==> config.mk <==
export PLATFORM = asap7
export DESIGN_NAME = bridge_target_cmd_arb
export DESIGN_NICKNAME = d
export VERILOG_FILES = /design/src/rtl/bridge_pkg.sv /design/src/rtl/bridge_target_cmd_arb_chk.sv /design/src/rtl/bridge_target_cmd_arb_rr_arbiter.sv /design/src/rtl/bridge_target_cmd_arb.sv
export SDC_FILE = /design/constraint.sdc
export NUM_CORES = 1
export LEC_CHECK = 0
export ABC_AREA = 1
export BUFFER_PORTS_ARGS = -buffer_cell BUFx2_ASAP7_75t_R
export CAP_MARGIN = 10
export CORE_ASPECT_RATIO = 1.5
export CORE_MARGIN = 1
export CORE_UTILIZATION = 45
export CORNER = TC
export DETAILED_ROUTE_END_ITERATION = 6
export GPL_TIMING_DRIVEN = 0
export MAX_ROUTING_LAYER = M5
export PLACE_DENSITY = 0.74
export SYNTH_ARGS = -nofsm -noshare
export SYNTH_HDL_FRONTEND = slang
export SYNTH_SLANG_ARGS = --single-unit
export TNS_END_PERCENT = 50
==> constraint.sdc <==
# times in ps, capacitances in fF
create_clock -name clk -period 500 [get_ports clk]
set_clock_uncertainty 10 [all_clocks]
set_input_delay 125 -clock clk [delete_from_list [all_inputs] [get_ports clk]]
set_output_delay 125 -clock clk [all_outputs]
set_load 2 [all_outputs]
==> src/rtl/bridge_pkg.sv <==
// bridge_pkg: shared types and constants for the bridge target-side logic.
//   - target_cmd_arb_state_e : state encoding of the target command arbiter
//   - TGT_CMD_*              : target command words issued by core requesters
//   - TARGET_CMD_TIMEOUT_DEFAULT : default engine-stall abort threshold (cycles)
package bridge_pkg;

    typedef enum logic [1:0] {
        IDLE    = 2'd0,
        ISSUE   = 2'd1,
        WAIT    = 2'd2,
        RESPOND = 2'd3
    } target_cmd_arb_state_e;

    // Target command words (core -> host)
    localparam logic [15:0] TGT_CMD_DATASLOT_OPEN  = 16'h0180;
    localparam logic [15:0] TGT_CMD_DATASLOT_READ  = 16'h0181;
    localparam logic [15:0] TGT_CMD_DATASLOT_WRITE = 16'h0182;
    localparam logic [15:0] TGT_CMD_SAVESTATE_DONE = 16'h0190;
    localparam logic [15:0] TGT_CMD_RTC_GET        = 16'h01A0;

    localparam int TARGET_CMD_TIMEOUT_DEFAULT = 1048576;

endpackage

==> src/rtl/bridge_target_cmd_arb_chk.sv <==
// bridge_target_cmd_arb_chk: protocol checker for the target command arbiter.
//   Observes grant/response pulses, the issue pulse and the registered
//   command word/param; flags protocol violations.
module bridge_target_cmd_arb_chk
    import bridge_pkg::*;
#(
    parameter int NUM_REQ = 4,
    parameter int PARAM_W = 64
) (
    input logic               clk,
    input logic               reset,
    input logic [1:0]         state,
    input logic [NUM_REQ-1:0] req_grant,
    input logic [NUM_REQ-1:0] rsp_valid,
    input logic               tgt_valid,
    input logic [15:0]        tgt_word,
    input logic [PARAM_W-1:0] tgt_param
);

    a_grant_onehot0: assert property (@(posedge clk) disable iff (reset)
        $onehot0(req_grant));

    a_rsp_onehot0: assert property (@(posedge clk) disable iff (reset)
        $onehot0(rsp_valid));

    // tgt_valid is registered on the ISSUE->WAIT transition
    a_tgt_valid_from_issue: assert property (@(posedge clk) disable iff (reset)
        tgt_valid |-> (state == WAIT) && ($past(state) == ISSUE));

    // word/param are captured on entry to ISSUE and held until back in IDLE
    a_cmd_stable: assert property (@(posedge clk) disable iff (reset)
        (state != IDLE) && ($past(state) != IDLE) |-> $stable(tgt_word) && $stable(tgt_param));

endmodule

==> src/rtl/bridge_target_cmd_arb_rr_arbiter.sv <==
// rr_arbiter: combinational round-robin arbiter.
//   req   [N]  : request vector
//   ptr   [PW] : index with highest priority; search goes ptr, ptr+1, ... mod N
//   grant [N]  : one-hot grant (all zero when no request)
module rr_arbiter #(
    parameter int N  = 4,
    parameter int PW = (N > 1) ? $clog2(N) : 1
) (
    input  logic [N-1:0]  req,
    input  logic [PW-1:0] ptr,
    output logic [N-1:0]  grant
);

    logic [PW-1:0] idx_s;
    logic          found_s;

    // first set request at or after ptr, wrapping around
    always_comb begin
        grant   = '0;
        idx_s   = '0;
        found_s = 1'b0;
        for (int i = 0; i < N; i++) begin
            idx_s = PW'((int'(ptr) + i) % N);
            if (!found_s && req[idx_s]) begin
                grant[idx_s] = 1'b1;
                found_s      = 1'b1;
            end else begin
                found_s = found_s;
            end
        end
    end

endmodule

==> src/rtl/bridge_target_cmd_arb.sv <==
// bridge_target_cmd_arb: shares the single target command channel between
// NUM_REQ core requesters with round-robin arbitration, one command in flight.
// Ports:
//   clk, reset            : clock, synchronous active-high reset
//   enable                : gate for new grants (in-flight command unaffected)
//   req_valid/word/param  : per-requester command request (held until grant)
//   req_grant             : one-hot pulse, request captured
//   rsp_valid/result/timeout : one-hot completion pulse to the owner
//   tgt_valid/word/param  : command issue to the target engine
//   tgt_ready/done/result : engine handshake and result
//   tgt_abort             : pulse on engine stall timeout
//   busy                  : high whenever not IDLE
module bridge_target_cmd_arb
    import bridge_pkg::*;
#(
    parameter int NUM_REQ        = 4,
    parameter int PARAM_W        = 64,
    parameter int TIMEOUT_CYCLES = TARGET_CMD_TIMEOUT_DEFAULT,
    parameter int TO_W           = 21
) (
    input  logic                       clk,
    input  logic                       reset,
    input  logic                       enable,
    input  logic [NUM_REQ-1:0]         req_valid,
    input  logic [NUM_REQ*16-1:0]      req_word,
    input  logic [NUM_REQ*PARAM_W-1:0] req_param,
    output logic [NUM_REQ-1:0]         req_grant,
    output logic [NUM_REQ-1:0]         rsp_valid,
    output logic [15:0]                rsp_result,
    output logic                       rsp_timeout,
    output logic                       tgt_valid,
    output logic [15:0]                tgt_word,
    output logic [PARAM_W-1:0]         tgt_param,
    input  logic                       tgt_ready,
    input  logic                       tgt_done,
    input  logic [15:0]                tgt_result,
    output logic                       tgt_abort,
    output logic                       busy
);

    localparam int IW = (NUM_REQ > 1) ? $clog2(NUM_REQ) : 1;
    localparam bit TO_EN = (TIMEOUT_CYCLES != 0);
    localparam logic [TO_W-1:0] TO_LAST = (TIMEOUT_CYCLES == 0) ? '0 : TO_W'(TIMEOUT_CYCLES - 1);

    target_cmd_arb_state_e state_r, state_nxt_s;
    logic [IW-1:0]         rr_r, rr_nxt_s;
    logic [IW-1:0]         owner_r, owner_nxt_s;
    logic [TO_W-1:0]       cnt_r, cnt_nxt_s;
    logic [15:0]           word_r, word_nxt_s;
    logic [PARAM_W-1:0]    param_r, param_nxt_s;
    logic [NUM_REQ-1:0]    grant_r, grant_nxt_s;
    logic [NUM_REQ-1:0]    rsp_valid_r, rsp_valid_nxt_s;
    logic [15:0]           rsp_result_r, rsp_result_nxt_s;
    logic                  rsp_timeout_r, rsp_timeout_nxt_s;
    logic                  tgt_valid_r, tgt_valid_nxt_s;
    logic                  tgt_abort_r, tgt_abort_nxt_s;
    logic                  busy_r;
    logic [NUM_REQ-1:0]    arb_grant_s;
    logic [NUM_REQ-1:0]    owner_onehot_s;

    rr_arbiter #(
        .N  (NUM_REQ),
        .PW (IW)
    ) u_rr_arbiter (
        .req   (req_valid),
        .ptr   (rr_r),
        .grant (arb_grant_s)
    );

    assign owner_onehot_s = {{(NUM_REQ-1){1'b0}}, 1'b1} << owner_r;

    // next-state and next-output decode
    always_comb begin
        state_nxt_s       = state_r;
        rr_nxt_s          = rr_r;
        owner_nxt_s       = owner_r;
        cnt_nxt_s         = cnt_r;
        word_nxt_s        = word_r;
        param_nxt_s       = param_r;
        grant_nxt_s       = '0;
        rsp_valid_nxt_s   = '0;
        rsp_result_nxt_s  = 16'h0000;
        rsp_timeout_nxt_s = 1'b0;
        tgt_valid_nxt_s   = 1'b0;
        tgt_abort_nxt_s   = 1'b0;
        case (state_r)
            IDLE: begin
                if (enable && (|req_valid)) begin
                    state_nxt_s = ISSUE;
                    grant_nxt_s = arb_grant_s;
                    for (int i = 0; i < NUM_REQ; i++) begin
                        if (arb_grant_s[i]) begin
                            word_nxt_s  = req_word[i*16 +: 16];
                            param_nxt_s = req_param[i*PARAM_W +: PARAM_W];
                            owner_nxt_s = IW'(i);
                            rr_nxt_s    = IW'((i + 1) % NUM_REQ);
                        end else begin
                            owner_nxt_s = owner_nxt_s;
                        end
                    end
                end else begin
                    state_nxt_s = IDLE;
                end
            end
            ISSUE: begin
                if (tgt_ready) begin
                    tgt_valid_nxt_s = 1'b1;
                    cnt_nxt_s       = '0;
                    state_nxt_s     = WAIT;
                end else begin
                    state_nxt_s = ISSUE;
                end
            end
            WAIT: begin
                cnt_nxt_s = cnt_r + TO_W'(1);
                // done takes priority over an expiry on the same cycle
                if (tgt_done) begin
                    state_nxt_s      = RESPOND;
                    rsp_valid_nxt_s  = owner_onehot_s;
                    rsp_result_nxt_s = tgt_result;
                end else if (TO_EN && (cnt_r == TO_LAST)) begin
                    state_nxt_s       = RESPOND;
                    tgt_abort_nxt_s   = 1'b1;
                    rsp_valid_nxt_s   = owner_onehot_s;
                    rsp_timeout_nxt_s = 1'b1;
                end else begin
                    state_nxt_s = WAIT;
                end
            end
            RESPOND: begin
                state_nxt_s = IDLE;
            end
            default: begin
                state_nxt_s = IDLE;
            end
        endcase
    end

    // state and registered outputs
    always_ff @(posedge clk) begin
        if (reset) begin
            state_r       <= IDLE;
            rr_r          <= '0;
            owner_r       <= '0;
            cnt_r         <= '0;
            word_r        <= 16'h0000;
            param_r       <= '0;
            grant_r       <= '0;
            rsp_valid_r   <= '0;
            rsp_result_r  <= 16'h0000;
            rsp_timeout_r <= 1'b0;
            tgt_valid_r   <= 1'b0;
            tgt_abort_r   <= 1'b0;
            busy_r        <= 1'b0;
        end else begin
            state_r       <= state_nxt_s;
            rr_r          <= rr_nxt_s;
            owner_r       <= owner_nxt_s;
            cnt_r         <= cnt_nxt_s;
            word_r        <= word_nxt_s;
            param_r       <= param_nxt_s;
            grant_r       <= grant_nxt_s;
            rsp_valid_r   <= rsp_valid_nxt_s;
            rsp_result_r  <= rsp_result_nxt_s;
            rsp_timeout_r <= rsp_timeout_nxt_s;
            tgt_valid_r   <= tgt_valid_nxt_s;
            tgt_abort_r   <= tgt_abort_nxt_s;
            busy_r        <= (state_nxt_s != IDLE);
        end
    end

    assign req_grant   = grant_r;
    assign rsp_valid   = rsp_valid_r;
    assign rsp_result  = rsp_result_r;
    assign rsp_timeout = rsp_timeout_r;
    assign tgt_valid   = tgt_valid_r;
    assign tgt_word    = word_r;
    assign tgt_param   = param_r;
    assign tgt_abort   = tgt_abort_r;
    assign busy        = busy_r;

    bridge_target_cmd_arb_chk #(
        .NUM_REQ (NUM_REQ),
        .PARAM_W (PARAM_W)
    ) u_chk (
        .clk       (clk),
        .reset     (reset),
        .state     (state_r),
        .req_grant (grant_r),
        .rsp_valid (rsp_valid_r),
        .tgt_valid (tgt_valid_r),
        .tgt_word  (word_r),
        .tgt_param (param_r)
    );

endmodule

# == Word-level counts from Yosys, hierarchy flattened ==
# Cells that the tools add are included.
# op_classes
n_lt_le_gt_ge,8
mux,50
eq_ne,5
bitwise,8
add_sub_neg,4
reduce_logical,23
shifts,1
# ops
operator,count
$mux W64,4
$mux W16,4
$pmux W21 S2,1
$mux W4,6
$add A21 B1 Y21 const B,1
$eq A21 B20 Y1 const B,1
$mux W21,1
$mux W2,9
$mux W1,16
$lt A2 B3 Y1 const B,4
$or A4 B4 Y4,3
$reduce_or A3 Y1,3
$bmux W1 S2,4
$demux W1 S2,4
$ge A2 B1 Y1 const B,4
$logic_and A1 B1 Y1,8
$pmux W2 S4,1
$not A1 Y1,5
$add A2 B2 Y2 const B,2
$eq A2 B2 Y1 const B,2
$reduce_bool A2 Y1,2
$reduce_bool A4 Y1,1
$reduce_or A2 Y1,2
$reduce_or A4 Y1,1
other kinds (8),10
# totals
output_inout_bits,108
in_bits,345
elab_cells,111
regBits,134

# == Logic depth before layout (Yosys ltp) ==
# Gate-level depths: netlist (run 1).
# depth
depth_word,16
depth_mapped,16
depth_no_buf,13

# == Cells and area by module ==
# A second synthesis (run 1) with hierarchy kept.
# unflattened
cells_unflattened,1079
area_unflattened_um2,129.981
# modules_own_cells
module,seq_area_each_um2,n_inst,area_each_um2,cells_per_inst
bridge_target_cmd_arb,39.074,1,123.391,1014
rr_arbiter,0.000,1,6.590,65

# == Worst setup path before layout (run 1) ==
# OpenSTA, ideal clock, no wires.
# synth_path
path_kind,in2reg
startpoint,input port req_valid[1]
endpoint,"register param_r[10], in the netlist tgt_param[10]"
path_buffers,2
setup_time_ps,21.5
cell_stages,14
arrival_ps,379.5
setup_slack_ps,89.0
t_required_ps,468.5
cell_sequence,NAND2x1 > AOI21x1 > NOR2x1 > INVx1 > NOR2x2 > NAND2x1 > NOR2x1 > INVx1 > NAND2x1 > BUFx6f > BUFx3 > AOI21x1 > OAI21x1 > AOI21x1
# synth_via
elab_chain_cells,15
word_cells_on_any_way,31
cone_classes,18 x mux; 3 x bitwise; 10 x reduce/logical
# synth_rtl
item,line,text
start: declaration,bridge_target_cmd_arb.sv:24,"input logic [NUM_REQ-1:0] req_valid,"
$bmux W1 S2,bridge_target_cmd_arb_rr_arbiter.sv:24,if (!found_s && req[idx_s]) begin
$mux W1 (implied by the code),bridge_target_cmd_arb_rr_arbiter.sv:24,
$mux W1,bridge_target_cmd_arb_rr_arbiter.sv:24,
$logic_not A1 Y1,bridge_target_cmd_arb_rr_arbiter.sv:24,
$logic_and A1 B1 Y1,bridge_target_cmd_arb_rr_arbiter.sv:24,
$mux W1,bridge_target_cmd_arb_rr_arbiter.sv:24,
$logic_not A1 Y1,bridge_target_cmd_arb_rr_arbiter.sv:24,
$logic_and A1 B1 Y1,bridge_target_cmd_arb_rr_arbiter.sv:24,
$mux W1,bridge_target_cmd_arb_rr_arbiter.sv:24,
$logic_not A1 Y1,bridge_target_cmd_arb_rr_arbiter.sv:24,
$logic_and A1 B1 Y1,bridge_target_cmd_arb_rr_arbiter.sv:24,
$mux W4,bridge_target_cmd_arb_rr_arbiter.sv:24,
$mux W64 (3 in series),bridge_target_cmd_arb.sv:92,if (arb_grant_s[i]) begin
end signal: assignment,bridge_target_cmd_arb.sv:161,param_r <= param_nxt_s;
end: declaration,bridge_target_cmd_arb.sv:50,"logic [PARAM_W-1:0] param_r, param_nxt_s;"
# Parallel ways exist; a longest one is shown, timed or not. The select of a mux whose other input is x is not followed.
# A chain may end at the register's enable or synchronous reset.

# == Final worst setup path (run 1) ==
# layout_path
startpoint,register rr_r[0]
endpoint,"register param_r[13], in the netlist tgt_param[13]"
# layout_via
elab_chain_cells,15
word_cells_on_any_way,52
cone_classes,3 x add/sub; 8 x order compare; 26 x mux; 3 x bitwise; 12 x reduce/logical
# layout_rtl
item,line,text
start: declaration,bridge_target_cmd_arb.sv:46,"logic [IW-1:0] rr_r, rr_nxt_s;"
start signal: assignment,bridge_target_cmd_arb.sv:157,rr_r <= rr_nxt_s;
"parallel branches: the longest is 11 deep, another holds $lt A2 B3 Y1",n/a,
$mux W4 *,bridge_target_cmd_arb_rr_arbiter.sv:24,
$mux W64 (3 in series),bridge_target_cmd_arb.sv:92,
# Mark *: on every way between the ends. The select of a mux whose other input is x is not followed.

==> impl_results.md, run 1 <==
* Outcome: complete, no violations
* Critical Path RT at 550 ps
* Commonest non-fill, non-tap cell in the layout: BUFx2
* Port bufs at 451
* Die W at 17.3 um
* Slowest stage delay, CP at 61 ps
* Yosys top cell area share at 24.8%
* Mapped Cells at 1403
* CP Max Fanout at 10
* Xor and xnor area share after synthesis at 0.305%
* Hold Path Class: flip-flop to flip-flop
* Worst Max-Slew Pin Slew at 121 ps
* Hold Buf Count CTS at 0
* Total of max-cap violations at 0
* Fmax at 2250 MHz
* Nets at 2218
* Grt total ovfl at 0
* Internal Power at 0.00110 W
* Distinct cell type count after synthesis at 32
* Worst Reg-to-Reg Cells at 14
* Net Sw Frac at 41.7%
* Number of global-route vias before repair at 13416
* Reg2Reg Launch Point: rr_r[0]
* Largest family of logic cells by synthesized area: compound AO/OA/AOI/OAI gates
* Max-slew headroom at 62.3%
* Drt wl/cell at 2.27 um
* Most frequent cells in the layout: 543 x BUFx2, 313 x INVx1, 252 x OAI21x1
* Syn Nets at 1748
* PwrDens at 9270 mW/mm2
* Synthesis-to-finish area growth at 29.6%
* CTS root buf: BUFx8
* Vias/cell at 6.71
* Setup TNS at 0 ps
* Period minus WS final at 445 ps
* Reg2reg end: tgt_param[13]
* Post-CTS resize count at 0
* Post-synthesis sequential area ratio at 24.8%
* Maximum number of pins on one net before global-route repair at 17
* CP arrival at 495 ps
* CP Launch Point: rr_r[0]
* Gate power share at 50.5%
* CTS Buf Count at 17
* Synth area leader: DFFHQNx1
* Post-synthesis adder-cell area fraction at 0%
* # setup viols final at 0
* Slowest library cell on the worst path: BUFx2
* ANT nets after route at 0
* Dpl hpwl at 3.85 mm
* Worst-Skew Late Latency at 79 ps
* Reg clk slew, reported paths at 13 ps
* Compound-Gate Fraction of Synth Area at 40.2%
* Row cnt at 84
* Drt pass-1 iters at 4
* Static leakage at 173 nW
* First-pass GRT wire length at 7.06 mm
* VDD IR-drop max at 3570 uV
* DRT Wirelength at 4.66 mm
* DRC at 0
* Die height at 24.9 um
* CTS H-tree lvls at 4
* Synthesized flop and latch total at 134
* Fraction of layout cells with a size suffix above 1 at 33.2%
* Clock Sinks at 134
* Crit-path most repeated cell: AOI21x1
* M2 wire length at 1.62 mm
* Power, Total at 0.00189 W
* Finished Cell Area at 204 um2
* Final count of hold timing violations at 0
* Worst setup path class: flip-flop to flip-flop
* Clk buf depth at 2
* Pins Over Slew Limit at 0
* Total GRT Usage at 16.9%
* Top cells by area, synth: DFFHQNx1 25%, OAI21x1 19%, AOI21x1 19%
* DRT iter0 DRCs at 171
* Unrepaired setup endpoints after global routing: no
* Crit. End Element: flip-flop
* Seq pwr share at 21.9%
* Gpl congestion at 0.675
* Area share of and/or/nand/nor cells after synthesis at 20.8%
* Mean Syn Cell Area at 0.112 um2
* Placement Cell Area at 195 um2
* Crit path to: tgt_param[13]
* Mapped Area at 158 um2
* Antenna Diode Count at 0
* DIE AREA at 431 um2
* Tcrit/Tclk final at 89.0%
* Worst setup SP type: flip-flop
* Vias at 13781
* TritonCTS clock tree: built
* M4 Wirelength at 455 um
* Crit-path cells: BUFx3 > INVx3 > NAND2x1 > AOI21x1 > NOR2x1 > INVx1 > NOR2x2 > NAND3x1 > NAND2x1 > BUFx2 > OAI21x1 > AOI21x1 > OAI21x1 > AOI21x1
* Initial core utilization at 45.7%
* R2R setup slack at 55 ps
* YS warnings at 1
* I/O pin cnt at 453
* P_sw at 0.000789 W
* Postcts setup bufs at 0
* WL M3 at 2.25 mm
* Core area at 345 um2
* Clk pwr share at 27.6%
-- metrics by stage --
stage	utilization [%]	cells	hold WS (ps)	setup WS [ps]
3_5_place_dp	56.6	2022	43.7	4.77
4_1_cts	59.2	2053	43.5	58.7
2_1_floorplan	-	1403	41.4	89.0
6_report	59.2	2053	43.2	55.0
5_1_grt	59.2	2053	46.7	41.3
3_3_place_gp	56.6	2022	42.8	8.72
-- power groups by stage --
stage | Combinational (W) | Clock [W] | Sequential [W]
after global routing | 0.000999 | 0.000537 | 0.000416
after floorplan | 0.000757 | 0 | 0.000423
after global placement | 0.000948 | 0 | 0.000424
after CTS | 0.000958 | 0.000527 | 0.000415
after detailed placement | 0.000955 | 0 | 0.000424
final | 0.000956 | 0.000523 | 0.000415
-- synthesized netlist by cell type --
| cell type | number |
|---|---|
| INVx1 | 313 |
| OAI21x1 | 252 |
| AOI21x1 | 251 |
| DFFHQNx1 | 134 |
| NAND2x1 | 111 |
| BUFx2 | 92 |
| NAND3x1 | 86 |
| NOR2x1 | 42 |
| AND3x1 | 38 |
| BUFx3 | 15 |
| AO21x1 | 12 |
| AND2x2 | 10 |
| OA21x2 | 10 |
| OA211x2 | 6 |
| AO32x1 | 5 |
| AOI22x1 | 4 |
| OR3x1 | 4 |
| AND4x1 | 2 |
| AOI221x1 | 2 |
| XOR2x2 | 2 |
| AND5x1 | 1 |
| AOI211x1 | 1 |
| BUFx6f | 1 |
| INVx2 | 1 |
| INVx3 | 1 |
| INVx4 | 1 |
| NAND3x2 | 1 |
| NOR2x2 | 1 |
| NOR3x1 | 1 |
| OA22x2 | 1 |
| OR2x2 | 1 |
| XNOR2x2 | 1 |
-- final cells by class --
class / count / area (um2)
well taps: 168 / 4.90
clock inverters: 3 / 0.292
multi-input cells: 845 / 96.5
flip-flops and latches: 134 / 39.1
inverters: 316 / 13.9
plain buffers: 108 / 8.16
clock buffers: 28 / 8.54
fillers: 2011 / 141
repair buffers: 451 / 32.9
-- cells by family (layout without fill, tap and decap cells) --
| logic type | after synthesis | in the layout |
|---|---|---|
| DFF | 134 | 134 |
| buffers and inverters | 424 | 906 |
| xor gates and xnor gates | 3 | 3 |
| and+or+nand+nor | 298 | 298 |
| AOI/OAI and AO/OA | 544 | 544 |
-- worst max-delay path: cells and delay by family, from the launching register on --
| kind | cells | cell delay (ps) |
|---|---|---|
| AOI/OAI and AO/OA | 5 | 76 |
| buffers and inverters | 4 | 133 |
| DFF | 1 | 49 |
| and+or+nand+nor | 5 | 149 |
-- worst min path at each step --
stage | slack, ps | from | depth (start not counted) | to
floorplan | 41 | cnt_r[14] | 1 | cnt_r[14]
detailed placement | 44 | cnt_r[14] | 1 | cnt_r[14]
CTS | 43 | cnt_r[14] | 1 | cnt_r[14]
global placement | 43 | cnt_r[14] | 1 | cnt_r[14]
finish | 43 | cnt_r[14] | 1 | cnt_r[14]
global route | 47 | cnt_r[14] | 1 | cnt_r[14]
-- layer usage --
metal,global-route usage [%],up-vias,part of all wire (%)
M4,4.14,283,9.8
M1,-,5441,-
M5,5.44,0,7.2
M3,27.2,858,48
M2,26.5,7199,35
M7,-,-,0
M6,-,0,0
-- state kept, by name, indices dropped and copies added (netlist names) --
| register | flops |
|---|---|
| owner_r | 2 |
| tgt_abort | 1 |
| rsp_result | 16 |
| cnt_r | 21 |
| busy | 1 |
| rsp_valid | 4 |
| tgt_valid | 1 |
| state_r | 2 |
| tgt_param | 64 |
| rr_r | 2 |
| tgt_word | 16 |
| req_grant | 4 |
Power figures use the tool's default switching activity.
==> run 2, diff against run 1 <==
--- a/config.mk
+++ b/config.mk
@@ -16,6 +16,7 @@
 export GPL_TIMING_DRIVEN = 0
 export MAX_ROUTING_LAYER = M5
 export PLACE_DENSITY = 0.74
+export REMOVE_ABC_BUFFERS = 1
 export SYNTH_ARGS = -nofsm -noshare
 export SYNTH_HDL_FRONTEND = slang
 export SYNTH_SLANG_ARGS = --single-unit
==> impl_results.md, run 2 (synthesized netlist as in run 1, its figures left out) <==
* Die height at 24.9 um (unchanged)
* Initial core utilization at 45.7% (unchanged)
* Clk pwr share at 23.9% (-3.7 points)
* M2 wire length at 1.45 mm (-11%)
* Hold Path Class: flip-flop to flip-flop
* Maximum number of pins on one net before global-route repair at 44 (+27)
* ANT nets after route at 0 (unchanged)
* I/O pin cnt at 453 (unchanged)
* Total GRT Usage at 16.5% (-0.40 points)
* Pins Over Slew Limit at 0 (unchanged)
* Hold depth at 1 (unchanged)
* First-pass GRT wire length at 6.96 mm (-1.4%)
* Commonest non-fill, non-tap cell in the layout: BUFx2
* Worst Max-Slew Pin Slew at 146 ps (+25.6 ps)
* Period minus WS final at 495 ps (+50.0 ps)
* DRT Wirelength at 4.61 mm (-1.1%)
* P_sw at 0.000828 W (+4.9%)
* Clock Sinks at 134 (unchanged)
* Vias/cell at 6.74 (+0.43%)
* Hold Buf Count CTS at 0 (unchanged)
* TritonCTS clock tree: built
* Most frequent cells in the layout: 451 x BUFx2, 309 x INVx1, 252 x OAI21x1
* Reg clk slew, reported paths at 13 ps (about the same)
* Core area at 345 um2 (unchanged)
* CTS H-tree lvls at 4 (unchanged)
* Crit-path cells: BUFx6f > BUFx6f > NOR2x1 > NOR2x1 > NAND3x1 > NAND3x2 > NOR2x1 > NOR2x2 > BUFx6f > BUFx10 > BUFx10 > BUFx10 > BUFx10 > NAND3x1 > AOI21x1 > OAI21x1 > AOI21x1
* Fmax at 2020 MHz (-10%)
* Final worst hold slack at 43.7 ps (+0.462 ps)
* CP arrival at 555 ps (+60 ps)
* Worst setup path class: flip-flop to flip-flop
* Dpl hpwl at 3.68 mm (-4.5%)
* Tcrit/Tclk final at 99.0% (+10 points)
* Internal Power at 0.00121 W (+9.4%)
* Row cnt at 84 (unchanged)
* Outcome: complete, no violations
* Die W at 17.3 um (unchanged)
* Crit-path most repeated cell: BUFx10
* Fraction of layout cells with a size suffix above 1 at 34.2% (+0.99 points)
* Finished Cell Area at 217 um2 (+6.0%)
* Drt pass-1 iters at 4 (unchanged)
* PwrDens at 9400 mW/mm2 (+1.4%)
* R2R setup slack at 5 ps (-50 ps)
* DRC at 0 (unchanged)
* HP Start: cnt_r[14]
* M4 Wirelength at 584 um (+28%)
* Max-slew headroom at 54.3% (-8.0 points)
* Vias at 13847 (+0.48%)
* Synthesis-to-finish area growth at 37.4%
* Drt wl/cell at 2.24 um (-1.2%)
* Crit path max-delay family: buffers and inverters
* Seq pwr share at 20.4% (-1.5 points)
* Slowest library cell on the worst path: DFFHQNx2
* Crit. End Element: flip-flop
* Buf+Inv Stages, Crit Path at 7 (+3)
* WL M3 at 2.24 mm (-0.84%)
* Worst Reg-to-Reg Cells at 17 (+3)
* Slowest stage delay, CP at 68 ps (+7 ps)
* Reg2Reg Launch Point: rr_r[0]
* CTS Buf Count at 17 (unchanged)
* Grt total ovfl at 0 (unchanged)
* Net Sw Frac at 40.6% (-1.0 points)
* Max Used Layer: M5
* Number of global-route vias before repair at 13474 (+0.43%)
* # setup viols final at 0 (unchanged)
* Final count of hold timing violations at 0 (unchanged)
* Gpl congestion at 0.644 (-4.6%)
* Gate power share at 55.7% (+5.2 points)
* Clk buf depth at 2 (unchanged)
* Power, Total at 0.00204 W (+7.6%)
* Post-place setup slack at -117 ps (-122 ps)
* Nets at 2218 (unchanged)
* DIE AREA at 431 um2 (unchanged)
* Worst setup SP type: flip-flop
* Port bufs at 452 (+0.22%)
* Critical Path RT at 560 ps (+10 ps)
* Setup TNS at 0 ps (unchanged)
* Reg2reg end: tgt_param[7]
* Total of max-cap violations at 0 (unchanged)
* Worst-Skew Late Latency at 80 ps (about the same)
* DRT iter0 DRCs at 185 (+8.2%)
* Final setup margin at 4.93 ps (-50.0 ps)
* Antenna Diode Count at 0 (unchanged)
* VDD IR-drop max at 3820 uV (+7.2%)
* Static leakage at 204 nW (+18%)
* Largest register FFs at 64 (unchanged)
* CP Max Fanout at 10 (unchanged)
* Hold EP: cnt_r[14]
* CTS root buf: BUFx8
* Placement Cell Area at 201 um2 (+2.9%)
==> run 2: cell count changes in the layout (fill, tap and decap cells not counted), moves of 4 or more <==
| cell | change |
|---|---|
| BUFx2 | -92 |
| BUFx3 | +29 |
| BUFx10 | +27 |
| BUFx6f | +11 |
| BUFx16f | +9 |
| BUFx24 | +8 |
| INVx1 | -4 |
| NOR2x1 | -4 |
| NOR2x2 | +4 |
==> run 2: final cells by class <==
cell class,instances,area (um2)
inverter,316,14.3
fill,1806,129
sequential,134,39.1
tap,168,4.90
clock inverter,8,1.01
multi-input combinational,845,97.5
timing repair buffer,559,52.4
clock buffer,24,7.35
==> run 2: power groups by stage <==
stage / registers (W) / clock network, W / logic, W
floorplan: 0.000426 / 0 / 0.000946
CTS: 0.000417 / 0.000492 / 0.00107
detailed placement: 0.000428 / 0 / 0.00105
finish: 0.000416 / 0.000487 / 0.00113
global placement: 0.000421 / 0 / 0.00115
global route: 0.000418 / 0.000502 / 0.00118
==> run 2: how the worst max path moves through the flow <==
stage                  from             to  cells after the start
2_1_floorplan  req_valid[1]     owner_r[0]                      7
3_3_place_gp        rr_r[0]  tgt_param[41]                     12
3_5_place_dp        rr_r[0]  tgt_param[41]                     15
4_1_cts             rr_r[0]   tgt_word[14]                     14
5_1_grt             rr_r[0]   tgt_word[14]                     18
6_report            rr_r[0]   tgt_param[7]                     17
==> run 2: per-layer routing <==
metal	up-vias	global-route usage (%)
M7	-	-
M6	0	-
M5	0	5.44
M4	275	6.57
M3	943	26.0
M2	7191	24.1
M1	5438	-
==> run 2: what timing repair did <==
item,in CTS,in global routing
gates resized for setup,10,23
setup endpoints to repair,84,66
gates cloned,3,5
setup buffers,7,40
pin swaps,4,14
==> run 2: per-stage QoR <==
stage	util (%)	cells
after global routing	62.7	2054
after detailed placement	58.3	1970
after global placement	54.3	1915
final	62.7	2054
after CTS	61.3	2012
after floorplan	-	1295
